<file path="config.mk">
export PLATFORM = ihp-sg13g2
export DESIGN_NAME = mult8_arbiter
export DESIGN_NICKNAME = d
export VERILOG_FILES = /design/src/rtl/mult8_arbiter.sv
export SDC_FILE = /design/constraint.sdc
export NUM_CORES = 1
export LEC_CHECK = 0
export BUFFER_PORTS_ARGS = -buffer_cell sg13g2_buf_1
export CORE_UTILIZATION = 25
export DETAILED_ROUTE_END_ITERATION = 8
export GPL_TIMING_DRIVEN = 0
export PLACE_DENSITY_LB_ADDON = 0.05
export SYNTH_ARGS = -nofsm -noshare
export SYNTH_HDL_FRONTEND = slang
export SYNTH_SLANG_ARGS = --single-unit
</file>
<file path="constraint.sdc">
create_clock -name wb_clk_i -period 2.31 [get_ports wb_clk_i]
set_input_delay 0.1155 -clock wb_clk_i [delete_from_list [all_inputs] [get_ports wb_clk_i]]
set_output_delay 0.1155 -clock wb_clk_i [all_outputs]
set_load 0.05 [all_outputs]
</file>
<file path="src/rtl/mult8_arbiter.sv">
// rtl/mult8_arbiter.sv - round-robin sequencer sharing one sequential 8x8 multiplier between two ports
module mult8_arbiter #(
  parameter int unsigned TIMEOUT_CYCLES = 32
) (
  input  logic        wb_clk_i,
  input  logic        wb_rst_ni,
  input  logic [1:0]  req_valid_i,
  input  logic [15:0] req_a_i,
  input  logic [15:0] req_b_i,
  output logic [1:0]  req_ready_o,
  output logic [1:0]  rsp_valid_o,
  input  logic [1:0]  rsp_ready_i,
  output logic [15:0] rsp_prod_o,
  output logic        rsp_err_o,
  output logic        mul_start_o,
  output logic [7:0]  mul_a_o,
  output logic [7:0]  mul_b_o,
  input  logic        mul_done_i,
  input  logic [15:0] mul_prod_i,
  output logic        busy_o,
  output logic [15:0] op_count_o
);

  typedef enum logic [1:0] {S_IDLE, S_ISSUE, S_WAIT, S_RESP} state_t;

  localparam logic [7:0] WD_LAST = 8'(TIMEOUT_CYCLES - 1);

  state_t     state, state_nx;
  logic       grant_q;
  logic       last_q;
  logic       grant_sel;
  logic       req_any;
  logic       wd_expired;
  logic [7:0] wd_q;

  assign req_any    = |req_valid_i;
  assign wd_expired = (wd_q == WD_LAST);
  // Contention goes to the port that did not win last time.
  assign grant_sel  = (req_valid_i == 2'b11) ? ~last_q : req_valid_i[1];

  always_ff @(posedge wb_clk_i or negedge wb_rst_ni) begin
    if (!wb_rst_ni) state <= S_IDLE;
    else            state <= state_nx;
  end

  always_comb begin
    state_nx = state;
    case (state)
      S_IDLE:  if (req_any) state_nx = S_ISSUE;
      S_ISSUE: state_nx = S_WAIT;
      S_WAIT:  if (mul_done_i || wd_expired) state_nx = S_RESP;
      S_RESP:  if (rsp_ready_i[grant_q]) state_nx = S_IDLE;
      default: state_nx = S_IDLE;
    endcase
  end

  always_ff @(posedge wb_clk_i or negedge wb_rst_ni) begin
    if (!wb_rst_ni) begin
      grant_q     <= 1'b0;
      last_q      <= 1'b1;
      wd_q        <= 8'd0;
      req_ready_o <= 2'b00;
      mul_start_o <= 1'b0;
      mul_a_o     <= 8'd0;
      mul_b_o     <= 8'd0;
      rsp_prod_o  <= 16'd0;
      rsp_err_o   <= 1'b0;
      op_count_o  <= 16'd0;
    end else begin
      req_ready_o <= 2'b00;
      mul_start_o <= 1'b0;
      case (state)
        S_IDLE: begin
          if (req_any) begin
            grant_q     <= grant_sel;
            last_q      <= grant_sel;
            req_ready_o <= grant_sel ? 2'b10 : 2'b01;
            mul_start_o <= 1'b1;
            mul_a_o     <= grant_sel ? req_a_i[15:8] : req_a_i[7:0];
            mul_b_o     <= grant_sel ? req_b_i[15:8] : req_b_i[7:0];
          end
        end
        S_ISSUE: wd_q <= 8'd0;
        S_WAIT: begin
          wd_q <= wd_q + 8'd1;
          // A done strobe in the expiry cycle still delivers the real product.
          if (mul_done_i) begin
            rsp_prod_o <= mul_prod_i;
            rsp_err_o  <= 1'b0;
          end else if (wd_expired) begin
            rsp_prod_o <= 16'd0;
            rsp_err_o  <= 1'b1;
          end
        end
        S_RESP: if (rsp_ready_i[grant_q]) op_count_o <= op_count_o + 16'd1;
        default: ;
      endcase
    end
  end

  assign busy_o      = (state != S_IDLE);
  assign rsp_valid_o = (state == S_RESP) ? (grant_q ? 2'b10 : 2'b01) : 2'b00;

endmodule

</file>
==> flow_summary.json, run 1 <==
{
  "slew_viol_final": 0,
  "r2r-start": "state[1]$_DFFE_PN0P_",
  "p_comb_frac": 0.274,
  "core_sq_um": 20800,
  "cts_sinks": 64,
  "synth.avg_cell_area_sq_um": 19.8,
  "synth_common_cells": "dfrbpq_1, mux2_1, and2_1, nand2_1, a21o_1",
  "routed_wl_um": 11800,
  "routedWlPerCell_um": 28.4,
  "grt_pass1_vias": 2601,
  "synth_nets": 323,
  "violations": "max-fanout violations",
  "synthFlopType": "dfrbpq_1",
  "leakagePower_nw": 905,
  "vdd_drop_max_uv": 5790,
  "drv_fanout": 1,
  "die_w_um": 181,
  "rsz0062_at_grt": "false",
  "postCtsSetupRepairBufs": 0,
  "dr_wl_metal4_um": 74,
  "crit_chain": "buf_1, buf_1, buf_1, buf_1, and3_1, buf_1",
  "dieArea_sq_um": 32600,
  "cp_max_fo": 8,
  "syn_inst": 268,
  "sequentialPowerShare": 0.437,
  "grt_pass1_wl_um": 17900,
  "clkPwrFrac": 0.289,
  "antenna_found_initial": 0,
  "yosys-top-cells-area": "dfrbpq_1, mux2_1, a21o_1",
  "fp.dieH_um": 181,
  "yosysMostFrequentCell": "dfrbpq_1",
  "grt_max_degree": 17,
  "tightest_slew_ns": 0.321,
  "p_sw_mw": 1.49,
  "numPortBuffers": 109,
  "skew_ns": 0.00584,
  "worst_hold_slack_ns": 0.0295,
  "path_class": "register to primary output",
  "worst_setup_path_start_kind": "register",
  "clk_latency_ns": 0.29,
  "drc": 0,
  "taps": 0,
  "synth.top_cell.area_share": 0.591,
  "synth_cell_types": 26,
  "critical_path.slowest_cell": "dfrbpq_1",
  "rows": 38,
  "io-pin-count": 110,
  "finalHoldViolCount": 0,
  "routabilityCongestion": 0.567,
  "slew_headroom": 0.872,
  "finalNetCount": 472,
  "fillers": 1362,
  "cp_common_cell": "buf_1",
  "setup_viol": 0,
  "yosysWarnings": 1,
  "antenna_cells": 0,
  "drive_gt1_frac": 0.0530,
  "cts_tree": "done",
  "yosysTopAreaCell": "dfrbpq_1",
  "period_share": 0.675,
  "start_util": 0.255,
  "global_route.usage.total": 0.0503,
  "p_per_area_nw_per_um2": 711,
  "dp_hpwl_um": 9310,
  "clk_path_buf_depth": 2,
  "worstPathRequired_ns": 2.19,
  "slowest_delay_ns": 0.21,
  "wl_metal2_um": 5720,
  "min_period_ns": 1.56,
  "end_kind": "primary output",
  "ys_ff_latch": 64,
  "dr_total_vias": 2317,
  "internal-power_mw": 3.49,
  "timing.setup.tns_ns": 0,
  "max_clock_freq_mhz": 641,
  "root_buffer": "buf_8",
  "maxCapViolCount": 0,
  "status": "finished, violations left",
  "min_from": "req_b_i[7]",
  "areaGrowthSynthToFinish_pct": 31.9,
  "viasPerCell": 5.58,
  "h-tree-depth": 4,
  "p_sw_frac": 0.299,
  "syn_area_sq_um": 5300,
  "ctsResizeCount": 0,
  "ant_nets": 0,
  "cts_made_buffers": 17,
  "grt-ovfl-total": 0,
  "worstPathArrival_ns": 1.44,
  "cp-startpoint": "state[0]$_DFFE_PN0P_",
  "cts.clk_slew.worst_paths_ns": 0.03,
  "synth-seq-area-share": 0.591,
  "drtIter0Drc": 79,
  "wl_metal3_um": 5980,
  "dr.pass1.iters": 4,
  "holdBufCountCts": 0,
  "hp-class": "input port to register"
}
-- critical path: cells and delay by family, from the launching register on --
family	cells	cell delay, ns
flops	1	0.21
buf+inv	5	0.79
simple gates	1	0.15
-- layout make-up --
type | count | area [sq um] | area share
flip-flops and latches | 64 | 3140 | 0.448
plain buffers | 11 | 92.5 | 0.0132
inverters | 13 | 70.8 | 0.0101
multi-input cells | 180 | 2000 | 0.286
clock buffers | 17 | 749 | 0.107
repair buffers | 130 | 943 | 0.135
-- metal layers --
metal	share of wire	vias to the layer above	global-route usage
Metal4	0.0063	0	0
Metal2	0.49	1038	0.115
Metal1	-	1264	-
Metal5	0	-	0
Metal3	0.51	15	0.0889
-- power groups by stage --
| stage | Sequential [mW] | Combinational [mW] | Clock, mW |
|---|---|---|---|
| 2_1_floorplan | 2.67 | 0.501 | 0 |
| 3_3_place_gp | 2.19 | 1.37 | 0 |
| 3_5_place_dp | 2.19 | 1.40 | 0 |
| 4_1_cts | 2.18 | 1.39 | 1.47 |
| 5_1_grt | 2.22 | 1.48 | 1.51 |
| 6_report | 2.17 | 1.36 | 1.44 |
-- path summary, 6_finish.rpt --
kind | slack [ns] | to | depth (start not counted)
max in group asynchronous | 1.49 | rsp_prod_o[3]$_DFFE_PN0P_ | 4
worst max-delay path | 0.75 | rsp_valid_o[1] | 6
worst max register to register | 0.87 | rsp_prod_o[13]$_DFFE_PN0P_ | 8
min in group asynchronous | 0.22 | op_count_o[15]$_DFFE_PN0P_ | 2
worst min-delay path | 0.03 | mul_b_o[7]$_DFFE_PN0P_ | 3
worst min register to register | 0.28 | op_count_o[15]$_DFFE_PN0P_ | 1
-- layout by cell type (no fill, tap or decap), drive strengths merged, types with 6 or more instances in the layout --
cell    instances
buf           158
o21ai          15
nand3           7
nor3            9
nand2b          7
dfrbpq         64
xor2            8
a21o           18
nand2          20
nor2           13
and2           21
mux2           24
inv            13
nor2b           6
xnor2           9
a22oi           7
-- flip-flops by register name, summed over array words and instances (netlist names), 2 cells and up --
register	cells
mul_a_o	8
wd_q	8
op_count_o	16
rsp_prod_o	16
req_ready_o	2
state	2
mul_b_o	8
-- cells by family after synthesis --
| logic type | after synthesis | share of synthesized area |
|---|---|---|
| buf+inv | 24 | 0.0308 |
| xor+xnor | 17 | 0.0465 |
| flops | 64 | 0.591 |
| compound gates | 44 | 0.0900 |
| simple gates | 95 | 0.159 |
| mux | 24 | 0.0821 |
-- through the flow --
| stage | instances | util | power, mW | cell area (sq um) | worst slack [ns] |
|---|---|---|---|---|---|
| global placement | 377 | 0.293 | 3.56 | 6090 | 0.214 |
| CTS | 415 | 0.336 | 5.04 | 6990 | 0.715 |
| global route | 415 | 0.336 | 5.20 | 6990 | 0.633 |
| detailed placement | 398 | 0.300 | 3.59 | 6250 | 0.812 |
| floorplan | 268 | - | 3.18 | 5300 | 1.06 |
| finish | 415 | 0.336 | 4.97 | 6990 | 0.751 |
No activity file was read; power rests on OpenSTA's default activity.
==> run 2, diff against run 1 <==
Clock period 2.31 ns to 1.6 ns, I/O delays scaled along.
==> run 2 against run 1 <==
The run still ends with max-fanout violations unresolved. Core utilization increased by 1.7 points. Via count up 3.7%. Wire length increased by 2.5%. Clock-buffer cell count unchanged. Die area stayed put. Register-to-register slack got worse by 0.68 ns. Final area grew 5.2%. Combinational power is 47% higher. Global-route usage is 0.10 points higher. Sequential share of layout area decreased by 2.2 points. Sequential power rose by 45%. Non-clock buffer count rose by 22. Largest power group unchanged. Highest routed layer unchanged.
==> flow_summary.json, run 2 (same netlist as run 1, synthesis figures left out) <==
{
  "regArea_sq_um": 3140,
  "multiInputGateArea_sq_um": 2000,
  "root_buffer": "buf_8",
  "core_sq_um": 20800,
  "dieArea_sq_um": 32600,
  "fp.dieH_um": 181,
  "finalHoldViolCount": 0,
  "dr.pass1.iters": 4,
  "start_util": 0.255,
  "antenna_cells": 0,
  "routabilityCongestion": 0.567,
  "h-tree-depth": 4,
  "setup_viol": 0,
  "leakagePower_nw": 890,
  "mostFrequentLayoutCell": "buf_1",
  "cp_max_fo": 8,
  "rows": 38,
  "postCtsSetupRepairBufs": 0,
  "routedWlPerCell_um": 27.6,
  "power_mw": 7.22,
  "numPortBuffers": 109,
  "setup_ws_ns": 0.138,
  "end_kind": "primary output",
  "io-pin-count": 110,
  "antenna_found_initial": 0,
  "slew_viol_final": 0,
  "cts_made_buffers": 17,
  "drive_gt1_frac": 0.0549,
  "dp_hpwl_um": 9310,
  "drv_fanout": 1,
  "grt_max_degree": 17,
  "timing.critical_path.buf_inv": 5,
  "fillers": 1338,
  "cts_tree": "done",
  "worstPathRequired_ns": 1.52,
  "status": "finished, violations left",
  "worst_setup_path_start_kind": "register",
  "vdd_drop_max_uv": 8360,
  "largestRegisters": "op_count_o (16), rsp_prod_o (16)",
  "cp_common_cell": "buf_1",
  "period_share": 0.914,
  "tightest_slew_ns": 0.317,
  "final_cell_mix": "buf_1, dfrbpq_1, mux2_1",
  "slowest_delay_ns": 0.21,
  "skew_ns": 0.00583,
  "cts_sinks": 64,
  "max_clock_freq_mhz": 684,
  "p_sw_mw": 2.15,
  "maxCapViolCount": 0,
  "rsz0062_at_grt": "false",
  "cts.clk_slew.worst_paths_ns": 0.03,
  "clk_path_buf_depth": 2,
  "grt_pass1_wl_um": 18400,
  "violations": "max-fanout violations",
  "routed_wl_um": 12100,
  "ant_nets": 0,
  "finalNetCount": 494,
  "slew_headroom": 0.874,
  "grt_pass1_vias": 2711,
  "crit_chain": "buf_1, buf_1, buf_1, buf_1, and3_1, buf_2",
  "taps": 0,
  "clk_latency_ns": 0.29,
  "internal-power_mw": 5.07,
  "drc": 0,
  "hp-class": "input port to register",
  "worstPathArrival_ns": 1.38,
  "p_comb_frac": 0.278,
  "critical_path.slowest_cell": "dfrbpq_1",
  "path_class": "register to primary output",
  "grt-ovfl-total": 0,
  "dr_total_vias": 2403,
  "sequentialPowerShare": 0.435,
  "place_ws_ns": 0.102,
  "cp_top_family": "buffers and inverters",
  "drtIter0Drc": 86,
  "clkPwrFrac": 0.288,
  "p_per_area_nw_per_um2": 981,
  "timing.setup.tns_ns": 0,
  "die_w_um": 181,
  "viasPerCell": 5.50,
  "p_sw_frac": 0.298,
  "areaGrowthSynthToFinish_pct": 38.8,
  "min_period_ns": 1.46,
  "global_route.usage.total": 0.0513
}
-- run 2: changes by cell type in the layout (fill, tap and decap cells not counted), sizes merged --
cell,previous run,this run
dlygate4sd3,0,22
-- run 2: tightest hold or removal path, cell delays in order --
cell	delay [ns]
buf_1	0.05
a22oi_1	0.08
o21ai_1	0.06
-- run 2: repair_timing --
action / CTS / global route
endpoints found under the setup margin: 0 / 9
hold endpoints to repair: 20 / 0
gates resized for setup: 0 / 2
hold buffers: 22 / 0
-- run 2: cell type report --
cell class              instances  share of cell area
multi-input cells             180               0.272
repair buffers                152               0.178
flip-flops and latches         64               0.426
inverters                      13             0.00962
plain buffers                  11              0.0126
clock buffers                  17               0.102
-- run 2: power groups by stage --
stage / combinational (mW) / clock, mW / sequential [mW]
2_1_floorplan: 0.723 / 0 / 3.86
3_3_place_gp: 1.98 / 0 / 3.17
3_5_place_dp: 2.02 / 0 / 3.16
4_1_cts: 2.05 / 2.12 / 3.15
5_1_grt: 2.17 / 2.18 / 3.20
6_report: 2.00 / 2.08 / 3.14
-- run 2: path summary, 6_finish.rpt --
path	start	endpoint	slack [ns]	cells after the start
setup / recovery	state[0]$_DFFE_PN0P_	rsp_valid_o[1]	0.14	6
hold / removal	req_a_i[14]	mul_a_o[6]$_DFFE_PN0P_	0.02	3
setup reg to reg	state[0]$_DFFE_PN0P_	mul_b_o[4]$_DFFE_PN0P_	0.19	8
hold reg to reg	op_count_o[15]$_DFFE_PN0P_	op_count_o[15]$_DFFE_PN0P_	0.28	1
max in group asynchronous	wb_rst_ni	rsp_prod_o[4]$_DFFE_PN0P_	0.81	4
min in group asynchronous	wb_rst_ni	op_count_o[15]$_DFFE_PN0P_	0.18	2
-- run 2: per-stage QoR --
step	hold WS, ns	std cells	utilization	area, sq um
after floorplan	0.177	268	-	5300
after global placement	0.265	377	0.293	6090
after detailed placement	0.269	398	0.300	6250
after CTS	0.0000994	437	0.353	7350
after global routing	0.00205	437	0.353	7360
final	0.0174	437	0.353	7360
-- run 2: per-layer routing --
| metal | vias to the layer above | wire (um) | global-route usage |
|---|---|---|---|
| Metal1 | 1308 | - | - |
| Metal2 | 1080 | 5970 | 0.119 |
| Metal3 | 15 | 6030 | 0.0895 |
| Metal4 | 0 | 74 | 0 |
| Metal5 | - | 0 | 0 |
==> run 3, diff against run 2 <==
Settings changed: CTS_BUF_LIST set to sg13g2_buf_8, CTS_CLUSTER_SIZE set to 7.
==> run 3 against run 2 <==
Maximum frequency barely moved. Sequential share of layout area increased by 4.5 points. Largest power group unchanged. Final area fell by 9.6%. Critical path depth unchanged. Largest cell class unchanged. Total power fell by 12%. The run still ends with max-fanout violations unresolved. Combinational power hardly changed. Core utilization decreased by 3.4 points. Via count down 3.6%.
==> flow_summary.json, run 3 (same netlist as run 1, synthesis figures left out) <==
{
  "fp.dieH_um": 181,
  "use_metal4": 0,
  "core_sq_um": 20800,
  "tightest_slew_ns": 0.316,
  "grtUsagemetal3": 0.0889,
  "min_period_ns": 1.46,
  "drtIter0Drc": 88,
  "areaGrowthSynthToFinish_pct": 25.4,
  "routabilityCongestion": 0.567,
  "taps": 0,
  "final_cell_mix": "buf_1, dfrbpq_1, mux2_1",
  "dr_total_vias": 2316,
  "grt_max_degree": 17,
  "start_util": 0.255,
  "setup_ws_ns": 0.136,
  "global_route.usage.total": 0.0500,
  "drive_gt1_frac": 0.0554,
  "path_class": "register to primary output",
  "drc": 0,
  "routedWlPerCell_um": 28.4,
  "cts_made_buffers": 17,
  "worst_setup_path_start_kind": "register",
  "slew_headroom": 0.874,
  "dp_hpwl_um": 9310,
  "die_w_um": 181,
  "h-tree-depth": 4,
  "top_usage_layer": "Metal2",
  "rsz0062_at_grt": "false",
  "timing.setup.tns_ns": 0,
  "rows": 38,
  "clk_path_buf_depth": 2,
  "routed_wl_um": 11800,
  "io-pin-count": 110,
  "period_share": 0.915,
  "violations": "max-fanout violations",
  "numPortBuffers": 109,
  "end_kind": "primary output",
  "slew_viol_final": 0,
  "leakagePower_nw": 915,
  "viasPerCell": 5.58,
  "max_clock_freq_mhz": 683,
  "cp-startpoint": "state[0]$_DFFE_PN0P_",
  "ant_nets": 0,
  "p_per_area_nw_per_um2": 953,
  "grt_pass1_vias": 2590,
  "status": "finished, violations left",
  "r2r-start": "state[0]$_DFFE_PN0P_",
  "largestRegisters": "op_count_o (16), rsp_prod_o (16)",
  "dr.pass1.iters": 4,
  "drv_fanout": 1,
  "grt-ovfl-total": 0,
  "vdd_drop_max_uv": 6480,
  "cts_sinks": 64,
  "dieArea_sq_um": 32600,
  "mostFrequentLayoutCell": "buf_1",
  "root_buffer": "buf_8",
  "place_ws_ns": 0.102,
  "postCtsSetupRepairBufs": 0,
  "cts_tree": "done",
  "antenna_found_initial": 0,
  "cp_max_fo": 8,
  "clk_latency_ns": 0.22,
  "maxCapViolCount": 0,
  "grt_pass1_wl_um": 17800,
  "worstPathRequired_ns": 1.52,
  "antenna_cells": 0,
  "metal2_usage": 0.113,
  "hp-class": "input port to register",
  "setup_viol": 0,
  "finalHoldViolCount": 0,
  "final_util": 0.319,
  "skew_ns": 0.00362,
  "finalNetCount": 472,
  "min_from": "req_b_i[7]",
  "cts.clk_slew.worst_paths_ns": 0.03,
  "worstPathArrival_ns": 1.38
}
run 3: worst max-delay path, stage by stage (launching register included):
cell and delay [ns]:
dfrbpq_1 0.21, buf_1 0.11, buf_1 0.17, buf_1 0.13
buf_1 0.18, and3_1 0.15, buf_1 0.21
run 3: power by group:
group / internal [mW] / switching, mW / total, mW
sequential: 2.92 / 0.216 / 3.14
clock: 0.771 / 0.457 / 1.23
combinational: 0.623 / 1.35 / 1.97
run 3: path summary, 6_finish.rpt:
check                                             end  slack (ns)  depth (start not counted)
setup / recovery                       rsp_valid_o[1]        0.14                          6
hold / removal                 mul_b_o[7]$_DFFE_PN0P_        0.06                          3
setup reg to reg               mul_b_o[4]$_DFFE_PN0P_        0.19                          8
hold reg to reg            op_count_o[15]$_DFFE_PN0P_        0.28                          1
max in group asynchronous   rsp_prod_o[3]$_DFFE_PN0P_        0.74                          4
min in group asynchronous  op_count_o[15]$_DFFE_PN0P_        0.25                          2
run 3: through the flow:
| stage | area, sq um | hold slack [ns] | power (mW) | std cells |
|---|---|---|---|---|
| 6_report | 6650 | 0.0602 | 6.34 | 415 |
| 3_5_place_dp | 6250 | 0.269 | 5.18 | 398 |
| 2_1_floorplan | 5300 | 0.177 | 4.58 | 268 |
| 4_1_cts | 6650 | 0.0394 | 6.43 | 415 |
| 3_3_place_gp | 6090 | 0.265 | 5.14 | 377 |
| 5_1_grt | 6650 | 0.0503 | 6.66 | 415 |
run 3: per-layer routing:
metal   up-vias  wire length (um)
Metal1     1263                 -
Metal2     1042              5720
Metal3       11              6030
Metal4        0                46
Metal5        -                 0
run 3: final cells by class:
class,count,area [sq um]
fill,1389,14200
sequential,64,3140
multi-input combinational,180,2000
timing repair buffer,130,945
clock buffer,17,401
buffer,11,92.5
inverter,13,70.8
run 3: timing repair:
item	CTS	global route
resized for setup	0	1
setup endpoints to repair	0	8
hold buffers	0	0
